===== src/rtl/wb_write_arbiter_if.sv =====
// Writeback arbiter bus: pipeline and long-latency write requests, hazard
// queries from decode, and the register file write port.
interface wb_write_arbiter_if #(
  parameter int WIDTH      = 32,
  parameter int ADDR_WIDTH = 5,
  parameter int DEPTH      = 4
);
  localparam int CW = $clog2(DEPTH) + 1;

  logic                  pipe_we;
  logic [ADDR_WIDTH-1:0] pipe_addr;
  logic [WIDTH-1:0]      pipe_data;
  logic                  pipe_ready;
  logic                  lu_valid;
  logic [ADDR_WIDTH-1:0] lu_addr;
  logic [WIDTH-1:0]      lu_data;
  logic                  lu_ready;
  logic [ADDR_WIDTH-1:0] rs_addr;
  logic [ADDR_WIDTH-1:0] rt_addr;
  logic                  rs_pending;
  logic                  rt_pending;
  logic                  RegWrite;
  logic [ADDR_WIDTH-1:0] Write_register;
  logic [WIDTH-1:0]      Write_data;
  logic [CW-1:0]         q_count;

  modport master (
    output pipe_we, pipe_addr, pipe_data, lu_valid, lu_addr, lu_data, rs_addr, rt_addr,
    input  pipe_ready, lu_ready, rs_pending, rt_pending, RegWrite, Write_register,
           Write_data, q_count
  );

  modport slave (
    input  pipe_we, pipe_addr, pipe_data, lu_valid, lu_addr, lu_data, rs_addr, rt_addr,
    output pipe_ready, lu_ready, rs_pending, rt_pending, RegWrite, Write_register,
           Write_data, q_count
  );
endinterface


===== src/rtl/wb_write_arbiter.sv =====
// Register file write port arbiter: pipeline results win each cycle, long-latency
// results wait in an in-order queue with starvation back-pressure and hazard reporting.
module wb_write_arbiter #(
  parameter int WIDTH        = 32,
  parameter int ADDR_WIDTH   = 5,
  parameter int DEPTH        = 4,
  parameter int STARVE_LIMIT = 3
) (
  input  logic               clk,
  input  logic               rst,
  wb_write_arbiter_if.slave  bus
);
  localparam int PW = $clog2(DEPTH);
  localparam int CW = PW + 1;
  localparam int WW = $clog2(STARVE_LIMIT + 1);
  localparam logic [CW-1:0] FULL  = CW'(DEPTH);
  localparam logic [WW-1:0] LIMIT = WW'(STARVE_LIMIT);

  logic [DEPTH-1:0][ADDR_WIDTH-1:0] q_addr;
  logic [DEPTH-1:0][WIDTH-1:0]      q_data;
  logic [DEPTH-1:0]                 q_vld;
  logic [PW-1:0]                    head, tail;
  logic [CW-1:0]                    count;
  logic [WW-1:0]                    wait_cnt;

  logic empty, full, stall, pipe_fire, q_issue, push;
  logic [DEPTH-1:0] rs_hit, rt_hit, pipe_hit, push_mask, pop_mask;

  assign empty     = (count == '0);
  assign full      = (count == FULL);
  assign stall     = (wait_cnt >= LIMIT) && !empty;
  assign pipe_fire = bus.pipe_we && !stall && (bus.pipe_addr != '0);
  // Queue issue is suppressed during reset so discarded entries never reach the port.
  assign q_issue   = !pipe_fire && !empty && !rst;
  // r0 results complete the handshake but are dropped.
  assign push      = bus.lu_valid && !full && (bus.lu_addr != '0);
  assign push_mask = push    ? (DEPTH'(1) << tail) : '0;
  assign pop_mask  = q_issue ? (DEPTH'(1) << head) : '0;

  for (genvar i = 0; i < DEPTH; i++) begin : g_match
    assign rs_hit[i]   = q_vld[i] && (q_addr[i] == bus.rs_addr);
    assign rt_hit[i]   = q_vld[i] && (q_addr[i] == bus.rt_addr);
    assign pipe_hit[i] = q_vld[i] && (q_addr[i] == bus.pipe_addr);
  end

  assign bus.pipe_ready = !stall;
  assign bus.lu_ready   = !full;
  assign bus.q_count    = count;
  assign bus.rs_pending = (bus.rs_addr != '0) && (|rs_hit);
  assign bus.rt_pending = (bus.rt_addr != '0) && (|rt_hit);

  always_comb begin
    bus.RegWrite       = 1'b0;
    bus.Write_register = '0;
    bus.Write_data     = '0;
    if (pipe_fire) begin
      bus.RegWrite       = 1'b1;
      bus.Write_register = bus.pipe_addr;
      bus.Write_data     = bus.pipe_data;
    end else if (q_issue) begin
      bus.RegWrite       = 1'b1;
      bus.Write_register = q_addr[head];
      bus.Write_data     = q_data[head];
    end
  end

  always_ff @(posedge clk) begin
    if (rst) begin
      head     <= '0;
      tail     <= '0;
      count    <= '0;
      wait_cnt <= '0;
      q_vld    <= '0;
    end else begin
      if (push) begin
        q_addr[tail] <= bus.lu_addr;
        q_data[tail] <= bus.lu_data;
        tail         <= tail + 1'b1;
      end
      if (q_issue) head <= head + 1'b1;
      // push only targets a free slot, so it never collides with the popped head
      q_vld <= (q_vld & ~pop_mask) | push_mask;
      count <= count + CW'(push) - CW'(q_issue);
      if (q_issue || empty)     wait_cnt <= '0;
      else if (wait_cnt != LIMIT) wait_cnt <= wait_cnt + 1'b1;
    end
  end

  // Decode must stall a pipeline write whose destination is still queued.
  a_no_pipe_over_pending: assert property (@(posedge clk) disable iff (rst)
    !(pipe_fire && (|pipe_hit)));
endmodule

===== src/flat_wrapper.sv =====
// flat-port wrapper written by rule: the top's interface ports become plain ports
module wb_write_arbiter_flat 
#(
  parameter int WIDTH        = 32,
  parameter int ADDR_WIDTH   = 5,
  parameter int DEPTH        = 4,
  parameter int STARVE_LIMIT = 3
)
  (clk, rst, bus_pipe_we, bus_pipe_addr, bus_pipe_data, bus_lu_valid, bus_lu_addr, bus_lu_data, bus_rs_addr, bus_rt_addr, bus_pipe_ready, bus_lu_ready, bus_rs_pending, bus_rt_pending, bus_RegWrite, bus_Write_register, bus_Write_data, bus_q_count);
  wb_write_arbiter_if #(.WIDTH(WIDTH), .ADDR_WIDTH(ADDR_WIDTH), .DEPTH(DEPTH)) bus_i ();
  input  logic clk;
  input  logic rst;
  input wire logic [$bits(bus_i.pipe_we)-1:0] bus_pipe_we;
  input wire logic [$bits(bus_i.pipe_addr)-1:0] bus_pipe_addr;
  input wire logic [$bits(bus_i.pipe_data)-1:0] bus_pipe_data;
  input wire logic [$bits(bus_i.lu_valid)-1:0] bus_lu_valid;
  input wire logic [$bits(bus_i.lu_addr)-1:0] bus_lu_addr;
  input wire logic [$bits(bus_i.lu_data)-1:0] bus_lu_data;
  input wire logic [$bits(bus_i.rs_addr)-1:0] bus_rs_addr;
  input wire logic [$bits(bus_i.rt_addr)-1:0] bus_rt_addr;
  output wire logic [$bits(bus_i.pipe_ready)-1:0] bus_pipe_ready;
  output wire logic [$bits(bus_i.lu_ready)-1:0] bus_lu_ready;
  output wire logic [$bits(bus_i.rs_pending)-1:0] bus_rs_pending;
  output wire logic [$bits(bus_i.rt_pending)-1:0] bus_rt_pending;
  output wire logic [$bits(bus_i.RegWrite)-1:0] bus_RegWrite;
  output wire logic [$bits(bus_i.Write_register)-1:0] bus_Write_register;
  output wire logic [$bits(bus_i.Write_data)-1:0] bus_Write_data;
  output wire logic [$bits(bus_i.q_count)-1:0] bus_q_count;
  assign bus_i.pipe_we = bus_pipe_we;
  assign bus_i.pipe_addr = bus_pipe_addr;
  assign bus_i.pipe_data = bus_pipe_data;
  assign bus_i.lu_valid = bus_lu_valid;
  assign bus_i.lu_addr = bus_lu_addr;
  assign bus_i.lu_data = bus_lu_data;
  assign bus_i.rs_addr = bus_rs_addr;
  assign bus_i.rt_addr = bus_rt_addr;
  assign bus_pipe_ready = bus_i.pipe_ready;
  assign bus_lu_ready = bus_i.lu_ready;
  assign bus_rs_pending = bus_i.rs_pending;
  assign bus_rt_pending = bus_i.rt_pending;
  assign bus_RegWrite = bus_i.RegWrite;
  assign bus_Write_register = bus_i.Write_register;
  assign bus_Write_data = bus_i.Write_data;
  assign bus_q_count = bus_i.q_count;
  wb_write_arbiter #(.WIDTH(WIDTH), .ADDR_WIDTH(ADDR_WIDTH), .DEPTH(DEPTH), .STARVE_LIMIT(STARVE_LIMIT)) u_core (.clk(clk), .rst(rst), .bus(bus_i));
endmodule

===== config.mk =====
export PLATFORM = asap7
export DESIGN_NAME = wb_write_arbiter_flat
export DESIGN_NICKNAME = d
export VERILOG_FILES = /design/src/rtl/wb_write_arbiter_if.sv /design/src/rtl/wb_write_arbiter.sv /design/src/flat_wrapper.sv
export SDC_FILE = /design/constraint.sdc
export NUM_CORES = 1
export LEC_CHECK = 0
export BUFFER_PORTS_ARGS = -buffer_cell BUFx4_ASAP7_75t_R
export CORE_MARGIN = 1
export CORE_UTILIZATION = 45
export CORNER = BC
export CTS_CLUSTER_SIZE = 8
export DETAILED_ROUTE_END_ITERATION = 12
export GPL_TIMING_DRIVEN = 0
export PLACE_DENSITY_LB_ADDON = 0.15
export SYNTH_ARGS = -nofsm -noshare
export SYNTH_HDL_FRONTEND = slang
export SYNTH_SLANG_ARGS = --single-unit

===== constraint.sdc =====
# times in ps, capacitances in fF
create_clock -name clk -period 330 [get_ports clk]
set_input_delay 66 -clock clk [delete_from_list [all_inputs] [get_ports clk]]
set_output_delay 66 -clock clk [all_outputs]
set_load 1 [all_outputs]

===== asap7_excerpts/config.mk =====
# From asap7/config.mk (excerpt)
# The design's config.mk overrides what is set with ?=.
export DONT_USE_CELLS          = *x1p*_ASAP7* *xp*_ASAP7*
export DONT_USE_CELLS          += SDF* ICG*
export IO_PLACER_H             ?= M4
export IO_PLACER_V             ?= M5
export MIN_ROUTING_LAYER       ?= M2
export MIN_CLK_ROUTING_LAYER   ?= M4
export MAX_ROUTING_LAYER       ?= M7

===== asap7_excerpts/tech.lef =====
# From asap7/lef/asap7_tech_1x_201209.lef (excerpt)
LAYER M1
  TYPE ROUTING ;
  DIRECTION VERTICAL ;
  PITCH 0.036 ;
  WIDTH 0.018 ;
END M1
LAYER M2
  TYPE ROUTING ;
  DIRECTION HORIZONTAL ;
  WIDTH 0.018 ;
  PITCH 0.045 0.036 ;
END M2
LAYER M3
  TYPE ROUTING ;
  DIRECTION VERTICAL ;
  PITCH 0.036 ;
  WIDTH 0.018 ;
END M3
LAYER M4
  TYPE ROUTING ;
  DIRECTION HORIZONTAL ;
  PITCH 0.048 ;
  WIDTH 0.024 ;
END M4
LAYER M5
  TYPE ROUTING ;
  DIRECTION VERTICAL ;
  PITCH 0.048 ;
  WIDTH 0.024 ;
END M5
LAYER M6
  TYPE ROUTING ;
  DIRECTION HORIZONTAL ;
  PITCH 0.064 ;
  WIDTH 0.032 ;
END M6
LAYER M7
  TYPE ROUTING ;
  DIRECTION VERTICAL ;
  PITCH 0.064 ;
  WIDTH 0.032 ;
  TYPE ROUTING ;
  DIRECTION VERTICAL ;
END M7
# From asap7/lef/asap7sc7p5t_28_R_1x_220121a.lef (excerpt)
SITE asap7sc7p5t
  CLASS CORE ;
  SIZE 0.054 BY 0.270 ;
END asap7sc7p5t

===== asap7_excerpts/setRC.tcl =====
# From asap7/setRC.tcl (excerpt)
# kohm/um and fF/um, for estimates until the routed wires are extracted.
set_layer_rc -layer M2 -resistance 4.62311E-02 -capacitance 1.84542E-01
set_layer_rc -layer M3 -resistance 3.63251E-02 -capacitance 1.53955E-01
set_layer_rc -layer M4 -resistance 2.03083E-02 -capacitance 1.89434E-01
set_layer_rc -layer M5 -resistance 1.93005E-02 -capacitance 1.71593E-01
set_layer_rc -layer M6 -resistance 1.18619E-02 -capacitance 1.76146E-01
set_layer_rc -layer M7 -resistance 1.25311E-02 -capacitance 1.47030E-01
set_wire_rc -signal -resistance 3.23151E-02 -capacitance 1.73323E-01
set_wire_rc -clock -resistance 5.13971E-02 -capacitance 1.44549E-01

===== asap7_excerpts/cells.lib =====
/* Parts of the Liberty data used for synthesis and timing (excerpt, values as in the source). It
   holds, for a selection of cell families, the type with the most total area after synthesis of the
   first run. It also covers part of the worst setup path after synthesis of the first run. Some of
   that path's arcs have their delay table, with only the index points near the path's slews and
   loads. Where several tables fit an arc's edges, the slowest sets its delay; tables that set no
   delay on this path are left out. Units and nominal conditions, the same in each file, are given
   once. Everything else is left out. */
/* asap7/lib/NLDM/asap7sc7p5t_AO_RVT_FF_nldm_211120.lib.gz */
library (asap7sc7p5t_AO_RVT_FF_nldm_211120) {
  delay_model : table_lookup;
  capacitive_load_unit (1,ff);
  leakage_power_unit : "1pW";
  time_unit : "1ps";
  voltage_unit : "1V";
  input_threshold_pct_fall : 50;
  input_threshold_pct_rise : 50;
  nom_temperature : 0;
  nom_voltage : 0.77;
  output_threshold_pct_fall : 50;
  output_threshold_pct_rise : 50;
  slew_lower_threshold_pct_fall : 10;
  slew_lower_threshold_pct_rise : 10;
  slew_upper_threshold_pct_fall : 90;
  slew_upper_threshold_pct_rise : 90;
  operating_conditions (PVT_0P77V_0C) {
    process : 1;
    temperature : 0;
    voltage : 0.77;
  }
  lu_table_template (delay_template_7x7_x1) {
    variable_1 : input_net_transition;
    variable_2 : total_output_net_capacitance;
  }
  cell (AO21x1_ASAP7_75t_R) {
    area : 0.08748;
    leakage_power () {
      value : 82.0151;
    }
    pin (Y) {
      direction : output;
      function : "(A1 * A2) + (B)";
      max_capacitance : 46.08;
      timing () {
        related_pin : "B";
        timing_sense : positive_unate;
        timing_type : combinational;
        when : "(!A1 * A2)";
        cell_rise (delay_template_7x7_x1) {
          index_1 ("5, 10");
          index_2 ("0.72, 1.44, 2.88");
          values ( \
            "10.343, 12.4777, 16.3956", \
            "11.8318, 13.9384, 17.8686" \
          );
        }
      }
    }
    pin (A1) {
      direction : input;
      capacitance : 0.620008;
      rise_capacitance : 0.620008;
      fall_capacitance : 0.611597;
    }
    pin (A2) {
      direction : input;
      capacitance : 0.634173;
      rise_capacitance : 0.634173;
      fall_capacitance : 0.634001;
    }
    pin (B) {
      direction : input;
      capacitance : 0.634463;
      rise_capacitance : 0.626818;
      fall_capacitance : 0.634463;
    }
  }
}
/* asap7/lib/NLDM/asap7sc7p5t_INVBUF_RVT_FF_nldm_220122.lib.gz */
library (asap7sc7p5t_INVBUF_RVT_FF_nldm_211120) {
  lu_table_template (delay_template_7x7_x1) {
    variable_1 : input_net_transition;
    variable_2 : total_output_net_capacitance;
  }
  cell (BUFx3_ASAP7_75t_R) {
    area : 0.08748;
    pin (Y) {
      direction : output;
      function : "A";
      max_capacitance : 92.16;
      timing () {
        related_pin : "A";
        timing_sense : positive_unate;
        timing_type : combinational;
        cell_fall (delay_template_7x7_x1) {
          index_1 ("10, 20, 40");
          index_2 ("2.88, 5.76");
          values ( \
            "15.4008, 18.1104", \
            "18.4813, 21.196", \
            "23.1935, 26.0286" \
          );
        }
      }
    }
    pin (A) {
      direction : input;
      capacitance : 0.693513;
      rise_capacitance : 0.693366;
      fall_capacitance : 0.693513;
    }
  }
}
/* asap7/lib/NLDM/asap7sc7p5t_OA_RVT_FF_nldm_211120.lib.gz */
library (asap7sc7p5t_OA_RVT_FF_nldm_211120) {
  lu_table_template (delay_template_7x7_x1) {
    variable_1 : input_net_transition;
    variable_2 : total_output_net_capacitance;
  }
  cell (OA21x2_ASAP7_75t_R) {
    area : 0.10206;
    leakage_power () {
      value : 118.393;
    }
    pin (Y) {
      direction : output;
      function : "(A1 * B) + (A2 * B)";
      max_capacitance : 92.16;
      timing () {
        related_pin : "B";
        timing_sense : positive_unate;
        timing_type : combinational;
        when : "(A1 * !A2)";
        cell_rise (delay_template_7x7_x1) {
          index_1 ("10, 20, 40");
          index_2 ("1.44, 2.88, 5.76");
          values ( \
            "17.1387, 19.688, 24.067", \
            "18.9316, 21.4773, 25.8598", \
            "21.713, 24.3251, 28.7729" \
          );
        }
      }
    }
    pin (A1) {
      direction : input;
      capacitance : 0.618357;
      rise_capacitance : 0.61012;
      fall_capacitance : 0.618357;
    }
    pin (A2) {
      direction : input;
      capacitance : 0.64849;
      rise_capacitance : 0.64849;
      fall_capacitance : 0.648421;
    }
    pin (B) {
      direction : input;
      capacitance : 0.636321;
      rise_capacitance : 0.636321;
      fall_capacitance : 0.629252;
    }
  }
}
/* asap7/lib/NLDM/asap7sc7p5t_SIMPLE_RVT_FF_nldm_211120.lib.gz */
library (asap7sc7p5t_SIMPLE_RVT_FF_nldm_250407) {
  lu_table_template (delay_template_7x7) {
    variable_1 : input_net_transition;
    variable_2 : total_output_net_capacitance;
  }
  cell (NAND2x1_ASAP7_75t_R) {
    area : 0.08748;
    cell_leakage_power : 73.0228;
    leakage_power () {
      value : 73.0228;
    }
    pin (Y) {
      direction : output;
      function : "(!A) + (!B)";
      max_capacitance : 46.08;
    }
    pin (A) {
      direction : input;
      capacitance : 1.07898;
      rise_capacitance : 1.07898;
      fall_capacitance : 1.04531;
    }
    pin (B) {
      direction : input;
      capacitance : 1.08055;
      rise_capacitance : 1.07894;
      fall_capacitance : 1.08055;
    }
  }
  cell (OR3x1_ASAP7_75t_R) {
    area : 0.08748;
    cell_leakage_power : 72.8067;
    leakage_power () {
      value : 72.8067;
    }
    pin (Y) {
      direction : output;
      function : "(A) + (B) + (C)";
      max_capacitance : 46.08;
    }
    pin (A) {
      direction : input;
      capacitance : 0.653695;
      rise_capacitance : 0.653695;
      fall_capacitance : 0.652467;
    }
    pin (B) {
      direction : input;
      capacitance : 0.613187;
      rise_capacitance : 0.60146;
      fall_capacitance : 0.613187;
    }
    pin (C) {
      direction : input;
      capacitance : 0.646268;
      rise_capacitance : 0.633163;
      fall_capacitance : 0.646268;
    }
  }
  cell (OR5x1_ASAP7_75t_R) {
    area : 0.11664;
    pin (Y) {
      direction : output;
      function : "(A) + (B) + (C) + (D) + (E)";
      max_capacitance : 46.08;
      timing () {
        related_pin : "E";
        timing_sense : positive_unate;
        timing_type : combinational;
        cell_fall (delay_template_7x7) {
          index_1 ("5, 10, 20");
          index_2 ("0.72, 1.44");
          values ( \
            "31.5083, 34.6834", \
            "32.3439, 35.5111", \
            "33.7983, 36.968" \
          );
        }
      }
    }
    pin (A) {
      direction : input;
      capacitance : 0.56734;
      rise_capacitance : 0.56734;
      fall_capacitance : 0.565436;
    }
    pin (B) {
      direction : input;
      capacitance : 0.522478;
      rise_capacitance : 0.511084;
      fall_capacitance : 0.522478;
    }
    pin (C) {
      direction : input;
      capacitance : 0.520474;
      rise_capacitance : 0.508527;
      fall_capacitance : 0.520474;
    }
    pin (D) {
      direction : input;
      capacitance : 0.52088;
      rise_capacitance : 0.508005;
      fall_capacitance : 0.52088;
    }
    pin (E) {
      direction : input;
      capacitance : 0.561649;
      rise_capacitance : 0.547954;
      fall_capacitance : 0.561649;
    }
  }
}
/* asap7/lib/NLDM/asap7sc7p5t_SEQ_RVT_FF_nldm_220123.lib */
library (asap7sc7p5t_SEQ_RVT_FF_nldm_220123) {
  cell (DFFHQNx1_ASAP7_75t_R) {
    area : 0.2916;
    leakage_power () {
      value : 150.698;
    }
    pin (QN) {
      direction : output;
      function : "IQN";
      max_capacitance : 46.08;
    }
    pin (CLK) {
      direction : input;
      capacitance : 0.52201;
      rise_capacitance : 0.517449;
      fall_capacitance : 0.52201;
    }
    pin (D) {
      direction : input;
      capacitance : 0.62135;
      rise_capacitance : 0.62135;
      fall_capacitance : 0.619256;
    }
    ff (IQN,IQNN) {
      clocked_on : "CLK";
      next_state : "!D";
    }
  }
}

### The excerpt's cells in the synthesized netlist of the first run

Instances and area:

| library cell | count | area of all instances (µm²) |
|---|---|---|
| DFFHQNx1 | 161 | 46.948 |
| OA21x2 | 152 | 15.513 |
| OR3x1 | 121 | 10.585 |
| AO21x1 | 84 | 7.348 |
| NAND2x1 | 76 | 6.648 |
| BUFx3 | 14 | 1.225 |
| OR5x1 | 4 | 0.467 |
| other types (31) | 410 | 38.302 |
| total | 1022 | 127.036 |

### Worst setup path after synthesis of the first run, arc by arc

No wires, ideal clock.

| launch | value |
|---|---|
| path type | input to output |
| arrival at the input port | 66.0 ps |

Arc by arc:

| library cell | pins | edge in and out | input slew (ps) | fanout | load capacitance (fF) | arc delay (ps) |
|---|---|---|---|---|---|---|
| OR5x1 | E to Y | fall to fall | 0.0 | 1 | 0.69 | 30.6 |
| BUFx3 | A to Y | fall to fall | 11.2 | 6 | 5.44 | 18.2 |
| AOI21x1 | A1 to Y | fall to rise | 12.3 | 2 | 1.27 | 10.0 |
| BUFx3 | A to Y | rise to rise | 14.3 | 10 | 6.47 | 19.5 |
| BUFx3 | A to Y | rise to rise | 16.1 | 10 | 6.36 | 19.9 |
| OA21x2 | B to Y | rise to rise | 16.0 | 1 | 0.63 | 16.8 |
| AO21x1 | B to Y | rise to rise | 6.5 | 1 | 1.00 | 11.6 |

| end of the path | value |
|---|---|
| data arrival time | 192.5 ps |
| required time | 264.0 ps |
| path slack | 71.5 ps |

==> impl_metrics.tcl, run 1 <==
set metrics [dict create \
    netlist_area_um2 127 \
    clk_pin_slew_ps 14 \
    p_sw_frac 0.317 \
    p_comb_frac 0.419 \
    peakVddDrop_mv 7.38 \
    n_antenna_cell 0 \
    drive_gt1_frac 0.456 \
    ant_nets 0 \
    wl_m2_um 1290 \
    synth.area.top_cells "DFFHQNx1 37%, OA21x2 12%, OR3x1 8.3%" \
    p_leak_nw 95.4 \
    slew_viol_final 0 \
    synth.most_common_cell "DFFHQNx1" \
    cp.arrival_ps 257 \
    grt_pass1_vias 9026 \
    finalCritPeriodShare 0.978 \
    coreArea_um2 276 \
    die_area_um2 353 \
    synth_seq_area_share 0.370 \
    relSlewSlack 0.832 \
    synth_ff_type "DFFHQNx1" \
    finalWorstSetupSlack_ps 7.17 \
    tritoncts "done" \
    clk_latency_ps 63 \
    nFillCells 1478 \
    io_pins 133 \
    vias 9834 \
    yosys_warnings 1 \
    numPortBuffers 126 \
    async_flop_share 0 \
    startpoint_type "flip-flop" \
    synth.avg_cell_area_um2 0.124 \
    hpwlAfterDp_um 2320 \
    drt-initial-drc-count 206 \
    p_sw_mw 1.29 \
    power_mw 4.08 \
    grt_pass1_wl_um 4800 \
    viasPerCell 7.55 \
    synth-seq-cells 161 \
    power_density_nw_per_um2 27400 \
    routabilityCongestion 0.590 \
    wirelength_um 3210 \
    wl_per_cell_um 2.46 \
    grtUsageTotal 0.111 \
    dr_wl_m4_um 284 \
    fin_crit_ps 323 \
    syn_to_final_growth_pct 17.2 \
    rows 61 \
    worstSetupEndpointType "output port" \
    die_h_um 18.8 \
    synth_top_cell_by_area "DFFHQNx1" \
    worst_slew_pin_slew_ps 53.8 \
    hold_viol 0 \
    place_ws_ps 17.8 \
    clock-root-buffer "BUFx4" \
    synthesis.nets 1111 \
    die_w_um 18.8 \
    totalNegativeSetupSlack_ps 0 \
    pwr-share-seq 0.411 \
    syn_inst 1022 \
    p_int_mw 2.78 \
    fin_worst_skew_ps 3.80 \
    dr_wl_m3_um 1520 \
    h-tree-depth 4 \
    clockBufferDepth 2 \
    worstHoldPathType "primary input to flip-flop" \
    rsz0062_at_grt "false" \
    fmax_mhz 3100 \
    pwr-share-clk 0.170 \
    rrSetupSlack_ps 78 \
    post-synth-top-area-fraction 0.370 \
    critical_path_peak_fanout 10 \
    numCtsBuffers 17 \
    setup_violations 0 \
    drc 0 \
    crit_type "flip-flop to output port" \
    synth.distinct_cells 38 \
    required_ps 264 \
    grt_max_degree 17 \
    nets 1258 \
    cts_hold_buf 0 \
    cts_sinks 161 \
    synthTopCellsByCount "161 x DFFHQNx1, 152 x OA21x2, 123 x INVx1" \
    status "finished, final reports clean" \
    maxCapViolations 0 \
    drt_first_pass_iters 4 \
    grt_overflow 0 \
    start_util 0.461 \
]
==> per-stage QoR <==
step                      instance area (um2)  utilization  cells  hold slack (ps)
after floorplan                           127            -   1022             45.1
after global placement                    143        0.520   1270             45.9
after detailed placement                  143        0.520   1270             45.9
after CTS                                 149        0.539   1301             20.8
after global routing                      149        0.540   1303             19.3
final                                     149        0.540   1303             22.1
==> logic make-up (layout without fill, tap and decap cells) <==
| family | after synthesis | in the layout | share of synthesized area |
|---|---|---|---|
| AO/OA/AOI/OAI | 372 | 372 | 0.311 |
| AND/OR/NAND/NOR | 234 | 234 | 0.165 |
| buffers and inverters | 220 | 379 | 0.110 |
| flip-flops | 161 | 161 | 0.370 |
| XOR/XNOR | 34 | 34 | 0.0429 |
| adder cells (fa/ha/maj) | 1 | 1 | 0.00161 |
==> registers in the layout, summed over array words and instances, names as in the netlist <==
name and count:
u_core.q_vld 4, u_core.tail 2, u_core.bus.q_count 3, u_core.head 2, u_core.wait_cnt 2, u_core.q_addr 20, u_core.q_data 128
==> worst paths after layout <==
path	startpoint	endpoint	cells past startpoint
worst max-delay path	u_core.head[0]	bus_Write_data[19]	7
worst min-delay path	bus_lu_data[5]	u_core.q_data[5]	2
worst max register to register	u_core.bus.q_count[1]	u_core.bus.q_count[2]	9
worst min register to register	u_core.q_data[5]	u_core.q_data[5]	2
==> cells in the final DEF (no fill, tap or decap), types with 2 or more instances in the layout <==
master,count
BUFx10,16
XOR2x2,17
NOR2x2,2
AO32x1,2
OAI22x1,5
INVx5,4
OR4x1,3
AOI211x1,3
BUFx4f,7
AOI21x1,40
BUFx3,20
OR2x2,5
BUFx6f,13
AND4x1,3
BUFx2,59
OAI21x1,2
NOR2x1,9
OR3x1,121
DFFHQNx1,159
AND2x2,4
BUFx4,127
OA21x2,152
OA211x2,78
AND3x1,4
INVx1,123
INVx3,5
NAND2x1,76
AO21x1,84
XNOR2x2,17
OR5x1,4
DFFHQNx2,2
==> timing repair <==
action,4_1_cts,5_1_grt
setup buffers,0,2
setup endpoints to repair,12,13
pin swaps,0,0
gates resized for setup,3,3
cloned,0,0
==> final cells by class <==
class,instances,area [um2],area share
inverters,124,5.44,0.0365
clock inverters,10,0.889,0.00597
flip-flops and latches,161,47.0,0.316
clock buffers,21,4.27,0.0287
well taps,122,3.56,0.0239
multi-input cells,641,66.1,0.444
repair buffers,128,13.0,0.0876
plain buffers,96,8.62,0.0579
==> power groups by stage <==
| stage | Clock, mW | Sequential [mW] | Combinational (mW) |
|---|---|---|---|
| CTS | 0.695 | 1.68 | 1.70 |
| finish | 0.694 | 1.67 | 1.71 |
| global route | 0.717 | 1.69 | 1.79 |
| detailed placement | 0 | 1.70 | 1.69 |
| floorplan | 0 | 1.67 | 1.44 |
| global placement | 0 | 1.70 | 1.69 |
==> critical path: stages, from the launching register on <==
cell      delay (ps)
DFFHQNx1          34
BUFx2             22
BUFx3             26
BUFx2             28
OA211x2           28
OA21x2            17
AO21x1            15
BUFx4             18
==> routing by layer <==
| layer | share of wire | track usage | up-vias |
|---|---|---|---|
| M1 | - | - | 3773 |
| M2 | 0.40 | 0.266 | 5334 |
| M3 | 0.47 | 0.224 | 624 |
| M4 | 0.088 | 0.0249 | 103 |
| M5 | 0.034 | 0.0299 | 0 |
| M6 | 0 | 0 | 0 |
| M7 | 0 | 0 | - |
Note: power is estimated with default switching activity, not from simulation.
==> run 2, diff against run 1 <==
--- a/config.mk
+++ b/config.mk
@@ -9,6 +9,7 @@
 export CORE_MARGIN = 1
 export CORE_UTILIZATION = 45
 export CORNER = BC
+export CTS_BUF_LIST = BUFx16f_ASAP7_75t_R
 export CTS_CLUSTER_SIZE = 8
 export DETAILED_ROUTE_END_ITERATION = 12
 export GPL_TIMING_DRIVEN = 0
==> impl_metrics.tcl, run 2 (synthesis results as in run 1) <==
set metrics [dict create \
    io_pins 133 \
    wirelength_um 3210 \
    fin_crit_ps 323 \
    dr_wl_m4_um 286 \
    p_comb_frac 0.401 \
    grt_pass1_wl_um 4820 \
    relSlewSlack 0.834 \
    p_sw_frac 0.313 \
    numCtsBuffers 17 \
    layout_common_cells "160 x DFFHQNx1, 152 x OA21x2, 126 x BUFx4" \
    rows 61 \
    grt_max_degree 17 \
    clk_pin_slew_ps 12 \
    drt_first_pass_iters 4 \
    grtUsageTotal 0.112 \
    clk_latency_ps 54 \
    setup_violations 0 \
    finalCritPeriodShare 0.979 \
    die_w_um 18.8 \
    ant_nets 0 \
    worstHoldPathType "primary input to flip-flop" \
    final_common_cell "DFFHQNx1" \
    stdcell_area_um2 150 \
    n_antenna_cell 0 \
    p_sw_mw 1.33 \
    tritoncts "done" \
    syn_to_final_growth_pct 18.3 \
    reg_top3 "u_core.q_data: 128 flops, u_core.q_addr: 20 flops, u_core.q_vld: 4 flops" \
    start_util 0.461 \
    finalWorstSetupSlack_ps 7.08 \
    pwr-share-seq 0.394 \
    viasPerCell 7.53 \
    die_area_um2 353 \
    p_int_mw 2.92 \
    pwr-share-clk 0.205 \
    hold_viol 0 \
    p_leak_nw 96.8 \
    power_density_nw_per_um2 28300 \
    fin_worst_skew_ps 11.9 \
    grt_overflow 0 \
    worstSetupEndpointType "output port" \
    maxCapViolations 0 \
    cts_sinks 161 \
    clock-root-buffer "BUFx16f" \
    power_mw 4.25 \
    largest_reg_flops 128 \
    placed_cells 1270 \
    post-cts-setup-buffers 0 \
    wl_per_cell_um 2.47 \
    slew_viol_final 0 \
    cts_hold_buf 0 \
    nets 1256 \
    vias 9794 \
    numPortBuffers 126 \
    regMostFlops "u_core.q_data" \
    peakVddDrop_mv 10.5 \
    final_util 0.545 \
    timing.hold.ws_ps 33.1 \
    worst_slew_pin_slew_ps 53.3 \
    fmax_mhz 3100 \
    routabilityCongestion 0.590 \
    hpwlAfterDp_um 2320 \
    place_ws_ps 17.8 \
    crit_type "flip-flop to output port" \
    dr_wl_m3_um 1530 \
    drc 0 \
    drt-initial-drc-count 246 \
    ctsResizeCount 0 \
    required_ps 264 \
    rsz0062_at_grt "false" \
    die_h_um 18.8 \
    status "finished, final reports clean" \
    clockBufferDepth 2 \
    critical_path_peak_fanout 10 \
    wl_m2_um 1290 \
    totalNegativeSetupSlack_ps 0 \
    cp.arrival_ps 257 \
    grt_pass1_vias 9033 \
    nFillCells 1472 \
    coreArea_um2 276 \
    startpoint_type "flip-flop" \
    stdcell_count 1301 \
    drive_gt1_frac 0.454 \
    dpl-instance-area_um2 143 \
    h-tree-depth 4 \
]
run 2: final timing paths:
kind	end	depth (start not counted)	from	slack [ps]
setup / recovery	bus_Write_data[0]	7	u_core.head[0]	7
hold / removal	u_core.q_data[7]	2	bus_lu_data[7]	33
setup reg to reg	u_core.bus.q_count[2]	9	u_core.bus.q_count[1]	72
hold reg to reg	u_core.q_data[5]	2	u_core.q_data[5]	46
run 2: per-layer routing:
| layer | global-route usage | part of all wire |
|---|---|---|
| M2 | 0.267 | 0.40 |
| M3 | 0.225 | 0.48 |
| M4 | 0.0256 | 0.089 |
| M5 | 0.0279 | 0.033 |
| M6 | 0 | 0 |
| M7 | 0 | 0 |
run 2: power groups by stage:
stage | clock (mW) | combinational [mW] | sequential, mW
after floorplan | 0 | 1.44 | 1.67
after CTS | 0.871 | 1.70 | 1.68
final | 0.870 | 1.71 | 1.68
after global placement | 0 | 1.69 | 1.70
after detailed placement | 0 | 1.69 | 1.70
after global routing | 0.896 | 1.78 | 1.70
run 2: cell type report:
class	count	area (um2)	share of cell area
clock buffer	18	5.77	0.0384
inverter	124	5.44	0.0362
tap	122	3.56	0.0237
buffer	96	8.56	0.0569
multi-input combinational	641	66.1	0.440
sequential	161	47.0	0.312
timing repair buffer	126	12.9	0.0856
clock inverter	13	1.06	0.00708
run 2: critical path, cell delays in order, from the launching register on:
cell and delay, ps:
DFFHQNx1 33, BUFx2 22, BUFx2 32, BUFx2 32, OA211x2 28, OA21x2 17, AO21x1 18, BUFx4 20
==> run 3, diff against run 2 <==
--- a/config.mk
+++ b/config.mk
@@ -5,6 +5,7 @@
 export SDC_FILE = /design/constraint.sdc
 export NUM_CORES = 1
 export LEC_CHECK = 0
+export ABC_AREA = 1
 export BUFFER_PORTS_ARGS = -buffer_cell BUFx4_ASAP7_75t_R
 export CORE_MARGIN = 1
 export CORE_UTILIZATION = 45
==> impl_metrics.tcl, run 3 <==
set metrics [dict create \
    final_common_cell "INVx1" \
    die_h_um 19.3 \
    syn_to_final_growth_pct 18.5 \
    critical_path_peak_fanout 10 \
    tritoncts "done" \
    die_area_um2 372 \
    setup_violations 0 \
    worst_slew_pin_slew_ps 71.0 \
    reg_top3 "u_core.q_data: 128 flops, u_core.q_addr: 20 flops, u_core.q_vld: 4 flops" \
    drive_gt1_frac 0.299 \
    totalNegativeSetupSlack_ps 0 \
    async_flop_share 0 \
    coreArea_um2 293 \
    synth_top_cell_by_area "DFFHQNx1" \
    grt_pass1_vias 8279 \
    fin_worst_skew_ps 4.89 \
    regMostFlops "u_core.q_data" \
    p_leak_nw 104 \
    grt_use_m4 0.0214 \
    finalCritPeriodShare 0.963 \
    grt_busiest_layer "M2" \
    status "finished, final reports clean" \
    cp.arrival_ps 252 \
    grt_overflow 0 \
    vias 8643 \
    dpl-instance-area_um2 152 \
    n_antenna_cell 0 \
    slew_viol_final 0 \
    routabilityCongestion 0.546 \
    cts_sinks 161 \
    rows 63 \
    synth.avg_cell_area_um2 0.133 \
    fin_crit_ps 318 \
    ant_nets 0 \
    power_density_nw_per_um2 23900 \
    clk_latency_ps 48 \
    drc 0 \
    io_pins 133 \
    drt_first_pass_iters 3 \
    grt_max_degree 20 \
    layout_common_cells "200 x INVx1, 191 x OAI21x1, 160 x DFFHQNx1" \
    drt-initial-drc-count 97 \
    grtUsageTotal 0.0922 \
    synth-seq-cells 161 \
    worstSetupEndpointType "output port" \
    globalRoutem2Util 0.217 \
    syn_inst 1012 \
    hold_viol 0 \
    die_w_um 19.3 \
    clockBufferDepth 2 \
    rsz0062_at_grt "false" \
    h-tree-depth 4 \
    crit_type "primary input to output port" \
    nets 1250 \
    grt_pass1_wl_um 4250 \
    startpoint_type "primary input" \
    maxCapViolations 0 \
    synth_seq_area_share 0.349 \
    synthTopCellsByCount "199 x INVx1, 191 x OAI21x1, 161 x DFFHQNx1" \
    holdPathStages 2 \
    clock-root-buffer "BUFx16f" \
    worstHoldPathType "primary input to flip-flop" \
    stdcell_area_um2 159 \
    fmax_mhz 3150 \
    numCtsBuffers 17 \
    largest_reg_flops 128 \
    wl_per_cell_um 2.09 \
    required_ps 264 \
    clk_pin_slew_ps 11 \
    synth_ff_type "DFFHQNx1" \
    synthesis.nets 1101 \
    post-synth-top-area-fraction 0.349 \
    gr-usage-m3 0.187 \
    peakVddDrop_mv 8.84 \
    hpwlAfterDp_um 2020 \
    start_util 0.459 \
    synth.area.top_cells "DFFHQNx1 35%, OAI21x1 17%, NAND2x1 8.8%" \
    numPortBuffers 131 \
    relSlewSlack 0.778 \
    wirelength_um 2720 \
    synth.distinct_cells 30 \
    viasPerCell 6.65 \
    r2r_cells 10 \
    cts_hold_buf 0 \
    yosys_warnings 1 \
    netlist_area_um2 135 \
    synth.most_common_cell "INVx1" \
]
==> run 3: changes by cell type after synthesis, sizes merged, moves of 76 or more <==
cell,change
INV,+80
OR3,-117
OA211,-76
OAI21,+189
OA21,-146
NAND2,+124
AO21,-81
==> run 3: worst max-delay path: stages <==
cell and delay [ps]:
BUFx3 19, INVx1 33, AND2x2 31, OAI21x1 10
BUFx3 21, BUFx3 27, OAI21x1 15, BUFx4 20
==> run 3: metrics by stage <==
| step | cells | util | total power [mW] | hold WS, ps | setup slack, ps |
|---|---|---|---|---|---|
| finish | 1300 | 0.544 | 3.82 | 33.2 | 12.2 |
| global route | 1300 | 0.544 | 3.94 | 32.3 | 1.92 |
| CTS | 1300 | 0.544 | 3.84 | 31.4 | 6.10 |
| detailed placement | 1269 | 0.517 | 2.94 | 45.3 | 6.62 |
| global placement | 1269 | 0.517 | 2.93 | 45.3 | 7.86 |
| floorplan | 1012 | - | 2.72 | 44.1 | 56.4 |
==> run 3: power breakdown <==
| part | total (mW) | internal, mW | switching, mW |
|---|---|---|---|
| clock network | 0.907 | 0.549 | 0.358 |
| registers | 1.42 | 1.30 | 0.127 |
| logic | 1.49 | 0.664 | 0.823 |
==> run 3: logic make-up after synthesis <==
logic type / share of synthesized area
compound gates: 0.277
buf+inv: 0.124
simple gates: 0.199
flops: 0.349
xor+xnor: 0.0489
fa+ha+maj: 0.00152
==> run 3: worst paths after layout <==
kind,from,slack (ps),end
setup / recovery,rst,12,bus_Write_data[20]
hold / removal,rst,33,u_core.bus.q_count[0]
setup reg to reg,u_core.bus.q_count[1],103,u_core.q_data[125]
hold reg to reg,u_core.q_data[83],46,u_core.q_data[83]
==> run 3: area by class of cell <==
type,count,area (um2)
timing repair buffer,132,13.5
tap,126,3.67
clock buffer,19,6.09
sequential,161,47.0
inverter,204,9.00
clock inverter,13,1.79
multi-input combinational,587,70.8
buffer,58,7.63
fill,1596,134
==> run 3: what timing repair did <==
action,CTS,global route
setup buffers,0,1
hold endpoints to repair,0,0
gates resized for setup,1,1
endpoints found under the setup margin,10,11
pin swaps,0,0
==> run 3: layer usage <==
metal,part of all wire,wire (um)
M7,0,0
M6,0,0
M5,0.031,84
M4,0.058,158
M3,0.49,1330
M2,0.42,1150
